[src/rtl/l_buffer_multiload_pkg.sv]
// Shared definitions for the lookup engines and the preprocess loader.
// Widths here describe the default build; modules take their own parameters.
package l_buffer_multiload_pkg;

    localparam int NUM_ENGINE  = 4;
    localparam int LIT_IDX_MAX = 8;
    localparam int CLA_W       = 64;
    localparam int PTR_ENTRY_W = 16;
    localparam int PTR_DEPTH   = 2 * LIT_IDX_MAX;

    typedef logic [CLA_W-1:0]                   node_t;
    typedef logic [PTR_ENTRY_W-1:0]             dummy_entry_t;
    typedef logic [PTR_DEPTH*PTR_ENTRY_W-1:0]   dummy_ptr_t;

endpackage

[src/rtl/l_buffer_ptr_assembler.sv]
// Collects pointer entries into a full table and flags the cycle the last
// entry is written.
module l_buffer_ptr_assembler #(
    parameter int  LIT_IDX_MAX = l_buffer_multiload_pkg::LIT_IDX_MAX,
    parameter int  PTR_ENTRY_W = l_buffer_multiload_pkg::PTR_ENTRY_W,
    localparam int PTR_DEPTH   = 2 * LIT_IDX_MAX,
    localparam int CNT_W       = (PTR_DEPTH <= 2) ? 1 : $clog2(PTR_DEPTH)
) (
    input  logic                             clock,
    input  logic                             reset,
    input  logic                             load,
    input  logic [PTR_ENTRY_W-1:0]           entry,
    output logic [CNT_W-1:0]                 count,
    output logic [PTR_DEPTH*PTR_ENTRY_W-1:0] table_out,
    output logic                             done
);
    import l_buffer_multiload_pkg::*;

    logic [CNT_W-1:0]                 count_reg;
    logic [CNT_W-1:0]                 count_next;
    logic [PTR_DEPTH*PTR_ENTRY_W-1:0] table_reg;
    logic                             last_entry;

    assign last_entry = (count_reg == CNT_W'(PTR_DEPTH - 1));
    assign done       = load && last_entry;

    always_comb begin
        count_next = count_reg;
        if (load) begin
            count_next = last_entry ? '0 : count_reg + 1'b1;
        end
    end

    always_ff @(posedge clock) begin
        if (reset) begin
            count_reg <= '0;
            table_reg <= '0;
        end else begin
            count_reg <= count_next;
            for (int i = 0; i < PTR_DEPTH; i++) begin
                if (load && count_reg == CNT_W'(i)) begin
                    table_reg[i*PTR_ENTRY_W +: PTR_ENTRY_W] <= entry;
                end
            end
        end
    end

    assign count     = count_reg;
    assign table_out = table_reg;

endmodule

[src/rtl/l_buffer_multiload.sv]
// Preprocess loader: routes clauses to the selected engine and hands complete
// pointer tables to engines round-robin or by broadcast, with backpressure.
module l_buffer_multiload #(
    parameter int  NUM_ENGINE  = l_buffer_multiload_pkg::NUM_ENGINE,
    parameter int  LIT_IDX_MAX = l_buffer_multiload_pkg::LIT_IDX_MAX,
    parameter int  CLA_W       = l_buffer_multiload_pkg::CLA_W,
    parameter int  PTR_ENTRY_W = l_buffer_multiload_pkg::PTR_ENTRY_W,
    localparam int PTR_DEPTH   = 2 * LIT_IDX_MAX,
    localparam int ENG_W       = (NUM_ENGINE <= 2) ? 1 : $clog2(NUM_ENGINE),
    localparam int CNT_W       = (PTR_DEPTH <= 2) ? 1 : $clog2(PTR_DEPTH)
) (
    input  logic                             clock,
    input  logic                             reset,
    input  logic [CLA_W-1:0]                 clause_in,
    input  logic                             load_clause_in,
    input  logic [PTR_ENTRY_W-1:0]           ptr_in,
    input  logic                             load_ptr_in,
    input  logic                             load_change_engine_in,
    input  logic                             ptr_broadcast_in,
    input  logic [NUM_ENGINE-1:0]            clause_ready_in,
    input  logic [NUM_ENGINE-1:0]            ptr_ready_in,
    output logic                             in_ready_out,
    output logic [CLA_W-1:0]                 clause_out,
    output logic [NUM_ENGINE-1:0]            clause_valid_out,
    output logic [PTR_DEPTH*PTR_ENTRY_W-1:0] ptr_out,
    output logic [NUM_ENGINE-1:0]            ptr_valid_out,
    output logic [CNT_W-1:0]                 ptr_count_out,
    output logic                             load_drop_err_out
);
    import l_buffer_multiload_pkg::*;

    logic [ENG_W-1:0]      engine_idx_reg;
    logic [ENG_W-1:0]      engine_idx_next;
    logic [ENG_W-1:0]      ptr_engine_idx_reg;
    logic [ENG_W-1:0]      ptr_engine_idx_wrap;
    logic [CLA_W-1:0]      clause_reg;
    logic [NUM_ENGINE-1:0] clause_pend_reg;
    logic [NUM_ENGINE-1:0] ptr_pend_reg;
    logic                  drop_err_reg;
    logic [NUM_ENGINE-1:0] clause_sel;
    logic [NUM_ENGINE-1:0] ptr_sel;
    logic                  in_ready;
    logic                  clause_accept;
    logic                  ptr_accept;
    logic                  table_done;

    // Ready depends only on held state, so no ready input can reach it combinationally.
    assign in_ready      = !(|clause_pend_reg) && !(|ptr_pend_reg);
    assign clause_accept = load_clause_in && in_ready;
    assign ptr_accept    = load_ptr_in && in_ready;

    always_comb begin
        engine_idx_next = engine_idx_reg;
        if (load_change_engine_in) begin
            engine_idx_next = (engine_idx_reg == ENG_W'(NUM_ENGINE - 1)) ? '0
                                                                        : engine_idx_reg + 1'b1;
        end
        ptr_engine_idx_wrap = (ptr_engine_idx_reg == ENG_W'(NUM_ENGINE - 1)) ? '0
                                                                            : ptr_engine_idx_reg + 1'b1;
    end

    // A clause accepted alongside an engine change targets the new engine.
    for (genvar gi = 0; gi < NUM_ENGINE; gi++) begin : g_sel
        assign clause_sel[gi] = (engine_idx_next == ENG_W'(gi));
        assign ptr_sel[gi]    = (ptr_engine_idx_reg == ENG_W'(gi));
    end

    l_buffer_ptr_assembler #(
        .LIT_IDX_MAX (LIT_IDX_MAX),
        .PTR_ENTRY_W (PTR_ENTRY_W)
    ) u_assembler (
        .clock     (clock),
        .reset     (reset),
        .load      (ptr_accept),
        .entry     (ptr_in),
        .count     (ptr_count_out),
        .table_out (ptr_out),
        .done      (table_done)
    );

    always_ff @(posedge clock) begin
        if (reset) begin
            engine_idx_reg     <= '0;
            ptr_engine_idx_reg <= '0;
            clause_reg         <= '0;
            clause_pend_reg    <= '0;
            ptr_pend_reg       <= '0;
            drop_err_reg       <= 1'b0;
        end else begin
            engine_idx_reg <= engine_idx_next;

            if (clause_accept) begin
                clause_reg      <= clause_in;
                clause_pend_reg <= clause_sel;
            end else begin
                clause_pend_reg <= clause_pend_reg & ~clause_ready_in;
            end

            if (table_done) begin
                if (ptr_broadcast_in) begin
                    ptr_pend_reg <= '1;
                end else begin
                    ptr_pend_reg       <= ptr_sel;
                    ptr_engine_idx_reg <= ptr_engine_idx_wrap;
                end
            end else begin
                ptr_pend_reg <= ptr_pend_reg & ~ptr_ready_in;
            end

            if ((load_clause_in || load_ptr_in) && !in_ready) begin
                drop_err_reg <= 1'b1;
            end
        end
    end

    assign in_ready_out      = in_ready;
    assign clause_out        = clause_reg;
    assign clause_valid_out  = clause_pend_reg;
    assign ptr_valid_out     = ptr_pend_reg;
    assign load_drop_err_out = drop_err_reg;

endmodule

[config.mk]
export PLATFORM = ihp-sg13g2
export DESIGN_NAME = l_buffer_multiload
export DESIGN_NICKNAME = d
export VERILOG_FILES = /design/src/rtl/l_buffer_multiload_pkg.sv /design/src/rtl/l_buffer_ptr_assembler.sv /design/src/rtl/l_buffer_multiload.sv
export SDC_FILE = /design/constraint.sdc
export NUM_CORES = 1
export LEC_CHECK = 0
export BUFFER_PORTS_ARGS = -buffer_cell sg13g2_buf_4
export CAP_MARGIN = 25
export CORE_MARGIN = 17
export CORE_UTILIZATION = 35
export DETAILED_ROUTE_END_ITERATION = 8
export GPL_TIMING_DRIVEN = 0
export PLACE_DENSITY = 0.62
export SLEW_MARGIN = 20
export SYNTH_ARGS = -nofsm -noshare
export SYNTH_HDL_FRONTEND = slang
export SYNTH_SLANG_ARGS = --single-unit
[constraint.sdc]
create_clock -name clock -period 1.7 [get_ports clock]
set_input_delay 0.17 -clock clock [delete_from_list [all_inputs] [get_ports clock]]
set_output_delay 0.17 -clock clock [all_outputs]
set_load 0.01 [all_outputs]
Word level (Yosys, flattened, before mapping)

Index checks and enable logic that the tools add are counted.

Bitwise operators: 5
Reductions and logical operators: 30
Equality and inequality tests: 22
Muxes and demuxes: 7
$add $sub $neg: 3

Operators with widths:

| kind                                                 | number |
|---|---|
| equality test 4 bit (second input constant)          | 8 |
| logical AND 1 bit                                    | 20 |
| equality test 4 x 3 -> 1 bit (second input constant) | 4 |
| two-way mux 4 bit                                    | 4 |
| equality test 2 bit (second input constant)          | 5 |
| AND 4 bit                                            | 2 |
| equality test 4 x 2 -> 1 bit (second input constant) | 2 |
| NOT 4 bit                                            | 2 |
| OR reduction 4 bit                                   | 2 |
| two-way mux 2 bit                                    | 3 |
| adder 2 x 1 -> 2 bit (second input constant)         | 2 |
| adder 4 x 1 -> 4 bit (second input constant)         | 1 |
| equality test 2 x 1 -> 1 bit (second input constant) | 2 |
| equality test 4 x 1 -> 1 bit (second input constant) | 1 |
| zero test 2 bit                                      | 2 |
| zero test 4 bit                                      | 1 |
| zero test 1 bit                                      | 3 |
| AND reduction 2 bit                                  | 1 |
| logical OR 1 bit                                     | 1 |
| NOT 1 bit                                            | 1 |

Bits of input ports: 94
Bits in registers: 337
Output and inout bits: 334
Logic and storage cells: 90

Depth between registers and ports, before layout

Gate-level depths: netlist of run 1.

Word-level depth: 6
Depth in mapped cells: 8
Gate-level depth less buffers: 4

Cells and area by module

Synthesis of run 1 repeated with hierarchy kept, for this count alone.

Cells, all modules: 1275
Area total of the unflattened synthesis: 28444.3 µm²

Modules (own cells, without submodules):

| module                 | cells each | sequential area each (µm²) | instances | area an instance (µm²) |
|---|---|---|---|---|
| l_buffer_ptr_assembler | 926        | 12737.1                    | 1         | 21390.0 |
| l_buffer_multiload     | 349        | 3772.1                     | 1         | 7054.3 |

Worst setup path after synthesis of run 1

No wires, ideal clock.

Path type: register to register
Start: register ptr_pend_reg[2], in the netlist ptr_valid_out[2]
End: register u_assembler.table_reg[185], in the netlist u_assembler.table_out[185]
Stages on the path, launching flop included: 8
Path buffers: 3
Data required time: 1573 ps
Library setup time: 127 ps
Data arrival time: 1180 ps
Slack: 394 ps
Clock period less this slack: 1306 ps
Path through: dfrbpq_1 > or4_1 > buf_8 > buf_16 > nor4_2 > buf_8 > nand2_2 > a21oi_2

Word-level cells in the longest chain between the ends: 5

Ends and longest elaborated chain:

| element                         | RTL line                     | RTL |
|---|---|---|
| from (decl)                     | l_buffer_multiload.sv:38     | `logic [NUM_ENGINE-1:0] ptr_pend_reg;` |
| from (signal assigned)          | l_buffer_multiload.sv:103    | `ptr_pend_reg <= ptr_sel;` |
| from (signal assigned)          | l_buffer_multiload.sv:107    | `ptr_pend_reg <= ptr_pend_reg & ~ptr_ready_in;` |
| OR reduction 4 bit              | l_buffer_multiload.sv:48     | `assign in_ready = !(\|clause_pend_reg) && !(\|ptr_pend_reg);` |
| zero test 1 bit                 | l_buffer_multiload.sv:48     |  |
| logical AND 1 bit               | l_buffer_multiload.sv:48     |  |
| logical AND 1 bit               | l_buffer_multiload.sv:50     | `assign ptr_accept = load_ptr_in && in_ready;` |
| logical AND 1 bit               | l_buffer_ptr_assembler.sv:41 | `if (load && count_reg == CNT_W'(i)) begin` |
| to (signal, indexed assignment) | l_buffer_ptr_assembler.sv:42 | `table_reg[i*PTR_ENTRY_W +: PTR_ENTRY_W] <= entry;` |
| to (decl)                       | l_buffer_ptr_assembler.sv:21 | `logic [PTR_DEPTH*PTR_ENTRY_W-1:0] table_reg;` |

No other way between the ends.
A chain may end at the register's enable or synchronous reset.

Worst setup path in the final report of run 1

Start: register ptr_pend_reg[1], in the netlist ptr_valid_out[1]
End: register u_assembler.table_reg[89], in the netlist u_assembler.table_out[89]

Same word-level chain as after synthesis.

==> run metrics, run 1 <==
number of flip-flops in the largest register=256; Crit Path Max Fanout=8; layout cell share with drive strength beyond 1=0.3093; RSZ-0062 raised after global routing=no; Post-Route WL=around 82 mm; minimum clock period=between 1.5 and 2 ns; TritonCTS Buffers=52; largest net degree at the start of global routing=9; r2r setup slk=approximately 0.067 ns; fin crit share=0.9606; Detailed Route Iter0 Violations=681; Cell Chain, Critical Path=or4_1 -> buf_8 -> buf_8 -> buf_16 -> buf_4 -> nor4_2 -> buf_2 -> buf_8 -> buf_1 -> nand2_1 -> a21oi_2; initial core utilization=0.3536; run status=finished, final reports clean; number of H-tree levels=3; vias in the first global route=between 10,000 and 15,000; Root Buffer=buf_16; Rows=between 70 and 80; first-pass GRT wire length=around 120 mm; Antenna Cells=0; Critical Path Max Stage Delay=~0.28 ns; wire per inst=33.31 µm; cell internal pwr=~17 mW; required time worst endpoint=approximately 1.9 ns; synth top area cells=dfrbpq_1 (59%), nand2_1 (13%), a21oi_2 (5.7%); FF+latch count, synth=roughly 340; placed cell areas=between 0.03 and 0.04 mm²; post-detail-place hpwl=~67 mm; Worst-path clk slew=approximately 0.02 ns; CTS tree=done; CTS Buffer Depth=3; pins over their fanout limit=0; n_taps=0; # setup viols final=0; Hold Vio Cnt, Final=0; Worst slew margin=0.8481; Worst VDD drop=~9200 µV; Net Sw Power=about 3.4 mW; Fillers=around 4,400; WHS Path Cells=3; PD cells=between 400 and 500 mW/mm²; Final Max Tran Viols=0; combinational share of power=0.070; Syn. warnings=1; Synth cell types=31; RR Startpoint=ptr_valid_out[1]; Die ar.=0.09981 mm²; GRT overflow=0; Via density=roughly 5.3; max-cap viol count=0; Hold-fix buffers, CTS=0; Sw Ratio=0.1691; antenna viol nets, final=0; Worst Clk Skew=a little over 0.007 ns; sequential power share=0.556; DR pass1 iterations=6; Syn Area/Cell=about 19 µm²; Layout area overhead=44.89%; hold endpoint=clause_out[37]; Fin Setup TNS=0 ns; total track usage=0.1051; sequential-to-total area share from yosys stat=0.5934; via count=12,970; routability cong.=approximately 0.56; pin slew with the least headroom to its limit=around 0.38 ns; clock share of power=0.374; Clock Sinks=approximately 340; Critical Path Start Type=flop; DRC Markers=0; antenna violations before repair=1; Crit Path Category=flop to flop; post-synth top area share=0.5934; die width=roughly 320 µm; hold_sp=clause_in[37]; fmax=around 600 MHz; I/O Buffers=around 420; Syn Inst Count=1,498; num ports=between 400 and 500; reg2reg path depth=11; CP max-delay cell=or4_1; Crit path top cell by count=buf_8; Yosys top cell by area=dfrbpq_1; HP Class=input pin to flop; fin area=slightly above 0.04 mm²; CP endpoint kind=flop; Leak=~2700 nW; worst r2r dst=u_assembler.table_out[89]; fin nets=2,540; critical path arrival=~1.8 ns; Core Area=between 0.07 and 0.08 mm²; Die Height=between 300 and 400 µm; worst skew pair latency=around 0.28 ns; synthesized cell area=0.02782 mm²
==> timing repair <==
action	in CTS	in global routing
pin swaps	22	10
gates resized for setup	38	28
endpoints found under the setup margin	252	213
setup buffers	33	5
==> Yosys cell counts (all sizes together) <==
library cell  instances
a21oi               263
o21ai                 5
or3                   1
a22oi                 2
nand3b                4
nor4                 18
dfrbpq              337
nor2                 16
or2                   2
inv                   5
nand2b                8
mux2                 64
a21o                  3
nor2b                81
and3                  2
tiehi                 1
nand2               519
nand4                 2
xnor2                 3
nor3                  2
xor2                  3
nand3                 4
buf                 138
or4                  15
==> placed cells by master, fill, tap and decap left out <==
cell type	n
a21o_1	3
a21oi_1	153
a21oi_2	110
a22oi_1	2
and3_1	2
buf_1	158
buf_16	60
buf_2	73
buf_4	446
buf_8	17
dfrbpq_1	334
dfrbpq_2	3
inv_1	6
mux2_1	64
nand2_1	487
nand2_2	32
nand2b_1	8
nand3_1	4
nand3b_1	4
nand4_1	2
nor2_1	15
nor2_2	1
nor2b_1	81
nor3_1	2
nor4_1	3
nor4_2	15
o21ai_1	5
or2_1	2
or3_1	1
or4_1	14
or4_2	1
tiehi	337
xnor2_1	3
xor2_1	3
==> per-stage QoR <==
| stage | power, mW | cells | hold WS, ns | setup WS, ns | utilization |
|---|---|---|---|---|---|
| after global routing | 20.53 | 2451 | 0.003463 | 0.0008304 | 0.5123 |
| after floorplan | 11.84 | 1834 | 0.2746 | 0.3935 | - |
| final | 20.01 | 2451 | 0.05495 | 0.06704 | 0.5123 |
| after CTS | 20.08 | 2448 | 0.002964 | 0.003841 | 0.5105 |
| after detailed placement | 12.59 | 2364 | 0.2869 | -0.5986 | 0.4726 |
| after global placement | 12.49 | 2258 | 0.2859 | 0.07058 | 0.4628 |
==> per-layer routing <==
layer	wire length, µm	global-route usage
Metal2	42620	0.2533
Metal3	37010	0.1702
Metal4	2002	0.005261
Metal5	15	0
==> worst max path at each step <==
stage | endpoint | cells past startpoint | startpoint | slack (ns)
global route | u_assembler.table_out[89] | 11 | ptr_valid_out[1] | 0.0008
global placement | u_assembler.table_out[165] | 7 | ptr_valid_out[1] | 0.07
CTS | u_assembler.table_out[75] | 11 | clause_valid_out[2] | 0.004
floorplan | u_assembler.table_out[185] | 7 | ptr_valid_out[2] | 0.39
finish | u_assembler.table_out[89] | 11 | ptr_valid_out[1] | 0.07
detailed placement | u_assembler.table_out[185] | 10 | ptr_valid_out[1] | -0.60
==> power by group through the flow <==
stage	Clock (mW)	Combinational [mW]	Sequential, mW
after detailed placement	0	1.39	11.2
after floorplan	0	0.626	11.2
after CTS	7.56	1.40	11.1
final	7.48	1.41	11.1
after global placement	0	1.29	11.2
after global routing	7.86	1.54	11.1
==> kinds of logic after synthesis <==
group                     count (synthesis)  synth area share
and+or+nand+nor                         674            0.1987
DFF                                     337            0.5934
AOI/OAI and AO/OA                       273            0.1111
buffers and inverters                   143           0.05172
muxes                                    64           0.04174
xor gates and xnor gates                  6          0.003131
other                                     1         0.0002609
==> worst max-delay path: cells and delay by family, from the launching register on <==
family | cells | cell delay [ns]
buffers and inverters | 7 | 0.75
DFF | 1 | 0.20
AOI/OAI and AO/OA | 1 | 0.07
and+or+nand+nor | 3 | 0.49
==> cell type report <==
type / instances / area, µm² / share of cell area
buffer: 128 / 1361 / 0.03376
clock buffer: 58 / 2631 / 0.06527
clock inverter: 1 / 5.443 / 0.0001350
inverter: 5 / 27.22 / 0.0006752
multi-input combinational: 1017 / 9910 / 0.2459
sequential: 337 / 16510 / 0.4097
tie: 337 / 2446 / 0.06068
timing repair buffer: 568 / 7414 / 0.1839
(Power assumes the default switching activity.)
==> inputs of run 2 (changes only) <==
--- a/config.mk
+++ b/config.mk
@@ -10,7 +10,6 @@
 export CORE_MARGIN = 17
 export CORE_UTILIZATION = 35
 export DETAILED_ROUTE_END_ITERATION = 8
-export GPL_TIMING_DRIVEN = 0
 export PLACE_DENSITY = 0.62
 export SLEW_MARGIN = 20
 export SYNTH_ARGS = -nofsm -noshare
==> run metrics, run 2 (synthesized netlist as in run 1, its figures left out) <==
GRT overflow=0 (unchanged); Root Buffer=buf_16 (unchanged); Antenna Cells=0 (unchanged); HP Class=input pin to flop (unchanged); Net Sw Power=3.282 mW (was 3.382 mW); fin crit share=0.9391 (was 0.9606); Crit Path Category=flop to flop (unchanged); I/O Buffers=427 (was 424); clock share of power=0.374 (about the same); via count=12,505 (was 12,970); sequential power share=0.560 (was 0.556); Worst slew margin=0.8146 (was 0.8481); post-detail-place hpwl=60.27 mm (was 66.97 mm); Layout area overhead=41.69% (was 44.89%); Place WS=0.04802 ns (was -0.5986 ns); Worst VDD drop=7845 µV (was 9176 µV); pins over their fanout limit=0 (unchanged); total track usage=0.09526 (was 0.1051); combinational share of power=0.066 (was 0.070); Hold-fix buffers, CTS=0 (unchanged); CTS tree=done (unchanged); Worst Clk Skew=0.007688 ns (was 0.007042 ns); wire per inst=31.10 µm (was 33.31 µm); Rows=74 (unchanged); Leak=2747 nW (was 2697 nW); most frequent cells in the layout=nand2_1 (489), buf_4 (440), dfrbpq_1 (337), tiehi (337) (was nand2_1 (487), buf_4 (446), tiehi (337), dfrbpq_1 (334), buf_1 (158)); number of H-tree levels=3 (unchanged); initial core utilization=0.3536 (unchanged); critical path arrival=1.75 ns (was 1.79 ns); cell internal pwr=16.58 mW (was 16.62 mW); Crit Path Max Fanout=7 (was 8); CP max-delay cell=nor4_1 (was or4_1); # setup viols final=0 (unchanged); largest net degree at the start of global routing=9 (unchanged); DP Cell Count=2,323 (was 2,364); worst skew pair latency=0.28 ns (about the same); Core Area=0.07868 mm² (unchanged); Fillers=4,436 (was 4,414); max-cap viol count=0 (unchanged); Fin Setup TNS=0 ns (unchanged); Critical Path Start Type=flop (unchanged); vias in the first global route=13,164 (was 13,745); Via density=5.243 (was 5.292); Post-Route WL=74.17 mm (was 81.65 mm); minimum clock period=1.596 ns (was 1.633 ns); Final WS setup=0.1036 ns (was 0.06704 ns); Clock Sinks=337 (unchanged); Final Max Tran Viols=0 (unchanged); Worst-path clk slew=0.03 ns (was 0.02 ns); layout cell share with drive strength beyond 1=0.2885 (was 0.3093); CTS Buffer Depth=3 (unchanged); antenna viol nets, final=0 (unchanged); Die ar.=0.09981 mm² (unchanged); routability cong.=0.5578 (was 0.5613); n_taps=0 (unchanged); fin nets=2,474 (was 2,540); CP endpoint kind=flop (unchanged); RSZ-0062 raised after global routing=no (unchanged); required time worst endpoint=1.85 ns (was 1.86 ns); Die Height=315.9 µm (unchanged); die width=315.9 µm (unchanged); placed cell areas=0.03673 mm² (was 0.03718 mm²); fin area=0.03942 mm² (was 0.04031 mm²); PD cells=503.9 mW/mm² (was 496.3 mW/mm²); Critical Path Max Stage Delay=0.42 ns (was 0.28 ns); Crit path top cell by count=buf_1 (was buf_8); most common cell after layout, fill and taps aside=nand2_1 (unchanged); Hold Vio Cnt, Final=0 (unchanged); Post-Layout Cell Count=2,385 (was 2,451); num ports=428 (unchanged); Sw Ratio=0.1652 (was 0.1691); TritonCTS Buffers=52 (unchanged); number of flip-flops in the largest register=256 (unchanged); first-pass GRT wire length=106.4 mm (was 115.4 mm); antenna violations before repair=0 (was 1); Cell Chain, Critical Path=nor4_1 -> and3_1 -> buf_1 -> buf_1 -> nand2_1 -> a21oi_1 (was or4_1 -> buf_8 -> buf_8 -> buf_16 -> buf_4 -> nor4_2 -> buf_2 -> buf_8 -> buf_1 -> nand2_1 -> a21oi_2); DR pass1 iterations=4 (was 6); Detailed Route Iter0 Violations=549 (was 681); pin slew with the least headroom to its limit=0.4649 ns (was 0.3809 ns); fmax=626.4 MHz (was 612.4 MHz); run status=finished, final reports clean (unchanged); DRC Markers=0 (unchanged)
==> run 2: changes by cell type in the layout (fill, tap and decap cells not counted), moves of 3 or more <==
cell / delta
buf_2: -43
buf_1: -5
dfrbpq_1: +3
buf_4: -6
dfrbpq_2: -3
nor4_1: +3
nor4_2: -3
buf_8: -10
==> run 2: path summary, 6_finish.rpt <==
kind / startpoint / end / cells past startpoint / slack [ns]
setup / recovery: clause_valid_out[0] / clause_out[27] / 6 / 0.10
setup reg to reg: clause_valid_out[0] / clause_out[27] / 6 / 0.10
hold reg to reg: u_assembler.table_out[179] / u_assembler.table_out[179] / 2 / 0.29
hold / removal: clause_in[2] / clause_out[2] / 3 / 0.06
==> run 2: routing by layer <==
metal | vias to the layer above | GRT usage | wire, µm
Metal1 | 6604 | - | -
Metal2 | 5760 | 0.2227 | 38330
Metal3 | 141 | 0.1636 | 34910
Metal4 | 0 | 0 | 928
Metal5 | - | 0 | 0
==> run 2: per-stage QoR <==
stage	power [mW]	hold WS, ns	utilization
2_1_floorplan	11.84	0.2746	-
6_report	19.86	0.06094	0.5010
4_1_cts	19.94	0.003401	0.5003
5_1_grt	20.36	0.008510	0.5010
3_3_place_gp	12.51	0.2841	0.4668
3_5_place_dp	12.53	0.2886	0.4668
==> run 2: final cells by class <==
type	instances	area, µm²	share of cell area
Multi-Input combinational cell	1017	9867	0.2503
Tie cell	337	2446	0.06205
Clock inverter	1	5.443	0.0001381
Clock buffer	58	2631	0.06674
Sequential cell	337	16510	0.4188
Inverter	5	27.22	0.0006904
Timing Repair Buffer	630	7934	0.2013
==> run 2: worst max-delay path, delay by kind of cell (launching register included) <==
family	cells	cell delay [ns]
AOI/OAI and AO/OA	1	0.07
DFF	1	0.21
and+or+nand+nor	3	0.84
buffers and inverters	2	0.35
==> run 2: what timing repair did <==
item | CTS | global route
setup endpoints to repair | 0 | 74
gates resized for setup | 0 | 4
setup buffers | 0 | 3
==> run 2: power groups by stage <==
stage / registers [mW] / logic, mW / clock network (mW)
3_5_place_dp: 11.2 / 1.32 / 0
2_1_floorplan: 11.2 / 0.626 / 0
3_3_place_gp: 11.2 / 1.31 / 0
4_1_cts: 11.1 / 1.32 / 7.49
6_report: 11.1 / 1.32 / 7.43
5_1_grt: 11.1 / 1.45 / 7.78
==> inputs of run 3 (changes only) <==
--- a/config.mk
+++ b/config.mk
@@ -5,12 +5,13 @@
 export SDC_FILE = /design/constraint.sdc
 export NUM_CORES = 1
 export LEC_CHECK = 0
+export ABC_AREA = 1
 export BUFFER_PORTS_ARGS = -buffer_cell sg13g2_buf_4
 export CAP_MARGIN = 25
 export CORE_MARGIN = 17
 export CORE_UTILIZATION = 35
 export DETAILED_ROUTE_END_ITERATION = 8
-export PLACE_DENSITY = 0.62
+export PLACE_DENSITY = 0.64
 export SLEW_MARGIN = 20
 export SYNTH_ARGS = -nofsm -noshare
 export SYNTH_HDL_FRONTEND = slang
==> constraint.sdc (replaced) <==
create_clock -name clock -period 1.3 [get_ports clock]
set_input_delay 0.13 -clock clock [delete_from_list [all_inputs] [get_ports clock]]
set_output_delay 0.13 -clock clock [all_outputs]
set_load 0.01 [all_outputs]
==> run metrics, run 3 <==
n_taps=0 (unchanged); Worst VDD drop=10,580 µV (was 7845 µV); via count=13,261 (was 12,505); layout cell share with drive strength beyond 1=0.3089 (was 0.2885); Die Height=315.1 µm (was 315.9 µm); Metal4 Wirelength=1.438 mm (was 928 µm); Metal2 WL=37.85 mm (was 38.33 mm); number of H-tree levels=3 (unchanged); most frequent cells in the layout=buf_4 (455), nor2_1 (366), tiehi (337), dfrbpq_1 (335), a21oi_1 (136) (was nand2_1 (489), buf_4 (440), dfrbpq_1 (337), tiehi (337)); fin nets=2,666 (was 2,474); worst skew pair latency=0.28 ns (about the same); max-cap viol count=0 (unchanged); most common cell after layout, fill and taps aside=buf_4 (was nand2_1); fmax=800.7 MHz (was 626.4 MHz); TritonCTS Buffers=52 (unchanged); fin area=0.04104 mm² (was 0.03942 mm²); Worst-path clk slew=0.03 ns (about the same); Worst Clk Skew=0.007246 ns (was 0.007688 ns); most frequent cell after synthesis=nor2_1 (was nand2_1); run status=finished, final reports clean (unchanged); CTS tree=done (unchanged); Root Buffer=buf_16 (unchanged); critical path arrival=1.41 ns (was 1.75 ns); Critical Path Start Type=flop (unchanged); wire per inst=29.96 µm (was 31.10 µm); Antenna Cells=0 (unchanged); Metal3 WL post-DR=37.91 mm (was 34.91 mm); pin slew with the least headroom to its limit=0.2837 ns (was 0.4649 ns); Cell Chain, Critical Path=nor2_2 -> nand2_2 -> buf_1 -> nor2_2 -> nand3_1 -> nor2_2 -> buf_8 -> buf_16 -> buf_8 -> nand3_1 -> nand2_1 -> nor2_1 (was nor4_1 -> and3_1 -> buf_1 -> buf_1 -> nand2_1 -> a21oi_1); sequential-to-total area share from yosys stat=0.5970 (was 0.5934); vias in the first global route=13,958 (was 13,164); CTS Buffer Depth=3 (unchanged); Final Max Tran Viols=0 (unchanged); fin crit share=0.9607 (was 0.9391); DP Cell Count=2,499 (was 2,323); FF+latch count, synth=337 (unchanged); largest net degree at the start of global routing=9 (unchanged); Synth cell types=25 (was 31); ys flop type=dfrbpq_1 (unchanged); # setup viols final=0 (unchanged); DRC Markers=0 (unchanged); Via density=5.146 (was 5.243); multi-input logic area=0.009400 mm² (was 0.009867 mm²); placed cell areas=0.03727 mm² (was 0.03673 mm²); routability cong.=0.5767 (was 0.5578); num ports=428 (unchanged); antenna viol nets, final=0 (unchanged); Post-Route WL=77.20 mm (was 74.17 mm); register area=0.01651 mm² (about the same); Layout area overhead=48.40% (was 41.69%); minimum clock period=1.249 ns (was 1.596 ns); crit-path leading delay family=simple AND/OR/NAND/NOR gates (unchanged); HP Class=input pin to flop (unchanged); Critical Path Max Stage Delay=0.18 ns (was 0.42 ns); Hold Vio Cnt, Final=0 (unchanged); pins over their fanout limit=0 (unchanged); post-synth top area share=0.5970 (was 0.5934); Crit Path Category=flop to flop (unchanged); RR Startpoint=ptr_valid_out[1] (was clause_valid_out[0]); post-detail-place hpwl=61.81 mm (was 60.27 mm); initial core utilization=0.3569 (was 0.3536); Syn. warnings=1 (unchanged); Hold-fix buffers, CTS=0 (unchanged); total track usage=0.09802 (was 0.09526); GRT overflow=0 (unchanged); antenna violations before repair=0 (unchanged); synthesized cell area=0.02766 mm² (was 0.02782 mm²); Worst slew margin=0.8869 (was 0.8146); die width=315.1 µm (was 315.9 µm); required time worst endpoint=1.46 ns (was 1.85 ns); Detailed Route Iter0 Violations=596 (was 549); Leak=2610 nW (was 2747 nW); hold_sp=clause_in[3] (was clause_in[2]); Post-Layout Cell Count=2,577 (was 2,385); Syn Inst Count=1,631 (was 1,498); RSZ-0062 raised after global routing=yes (was no); Die ar.=0.09928 mm² (was 0.09981 mm²); Syn Area/Cell=16.96 µm² (was 18.57 µm²); CP endpoint kind=flop (unchanged); Crit path top cell by count=nor2_2 (was buf_1); Clock Sinks=337 (unchanged); DR pass1 iterations=5 (was 4); I/O Buffers=427 (unchanged); number of flip-flops in the largest register=256 (unchanged); Yosys top cell by area=dfrbpq_1 (unchanged); top post-synthesis cells by count=nor2_1 (413), dfrbpq_1 (337), a21oi_1 (139), nand2_1 (113), nor3_1 (111) (was nand2_1 (489), dfrbpq_1 (337), a21oi_1 (153), a21oi_2 (110), nor2b_1 (81)); first-pass GRT wire length=109.8 mm (was 106.4 mm); Fillers=4,258 (was 4,436); Rows=73 (was 74); synth top area cells=dfrbpq_1 (60%), nor2_1 (11%), a21oi_1 (4.6%) (was dfrbpq_1 (59%), nand2_1 (13%), a21oi_2 (5.7%)); Core Area=0.07748 mm² (was 0.07868 mm²); PD cells=648.8 mW/mm² (was 503.9 mW/mm²); Worst Path Buf+Inv=4 (was 2); Crit Path Max Fanout=7 (unchanged); Max Used Layer=Metal4 (unchanged); worst setup path start=ptr_valid_out[1] (was clause_valid_out[0]); CP max-delay cell=dfrbpq_1 (was nor4_1)
run 3: changes by cell type after synthesis, sizes merged, moves of 77 or more:
cell / before / now
nand3: 4 / 81
a21oi: 263 / 139
nand2: 519 / 117
inv: 5 / 108
nor2: 16 / 450
nor2b: 81 / 2
o21ai: 5 / 85
nor3: 2 / 163
run 3: what timing repair did:
item	in CTS	in global routing
pin swaps	2	26
resized for setup	4	164
hold endpoints to repair	0	0
setup buffers	2	17
endpoints found under the setup margin	80	256
run 3: area by class of cell:
cell class,instances,area share
inverters,108,0.01645
repair buffers,684,0.2283
tie cells,337,0.05960
flip-flops and latches,337,0.4024
multi-input cells,1052,0.2291
clock buffers,58,0.06411
clock inverters,1,0.0001326
run 3: routing by layer:
layer   global-route usage  vias to the layer above
Metal4           0.0009840                        0
Metal1                   -                     7073
Metal3              0.1751                      223
Metal2              0.2197                     5965
Metal5                   0                        -
run 3: final timing paths:
check / to / slack [ns] / cells past startpoint
max: u_assembler.table_out[141] / 0.05 / 12
min reg2reg: clause_out[9] / 0.28 / 2
max reg2reg: u_assembler.table_out[141] / 0.05 / 12
min: clause_out[3] / 0.05 / 3
run 3: cells by family (layout without fill, tap and decap cells):
logic type	after synthesis	after routing	synth area share
flops	337	337	0.5970
simple gates	823	823	0.2519
xor+xnor	3	3	0.001575
compound gates	226	226	0.07447
buf+inv	241	851	0.07486
other cells	1	337	0.0002624
run 3: per-stage QoR:
stage	setup TNS (ns)	utilization	setup slack [ns]	total power [mW]	hold WS [ns]
after CTS	0	0.5156	0.002752	26.67	0.007805
final	0	0.5297	0.05105	26.63	0.05385
after detailed placement	-0.8830	0.4810	-0.04080	16.93	0.2805
after global placement	-0.4424	0.4810	-0.02922	16.90	0.2785
after global routing	-1.994	0.5297	-0.06060	27.34	0.01199
after floorplan	0	-	0.1552	15.70	0.2530
run 3: power by group:
group	switching (mW)	internal (mW)	total, mW
clock network	3.23	6.48	9.71
registers	0.161	14.6	14.7
logic	1.21	0.953	2.17
run 3: tightest hold or removal path, delay by kind of cell:
kind | cells | cell delay [ns]
compound gates | 2 | 0.11
buf+inv | 1 | 0.06
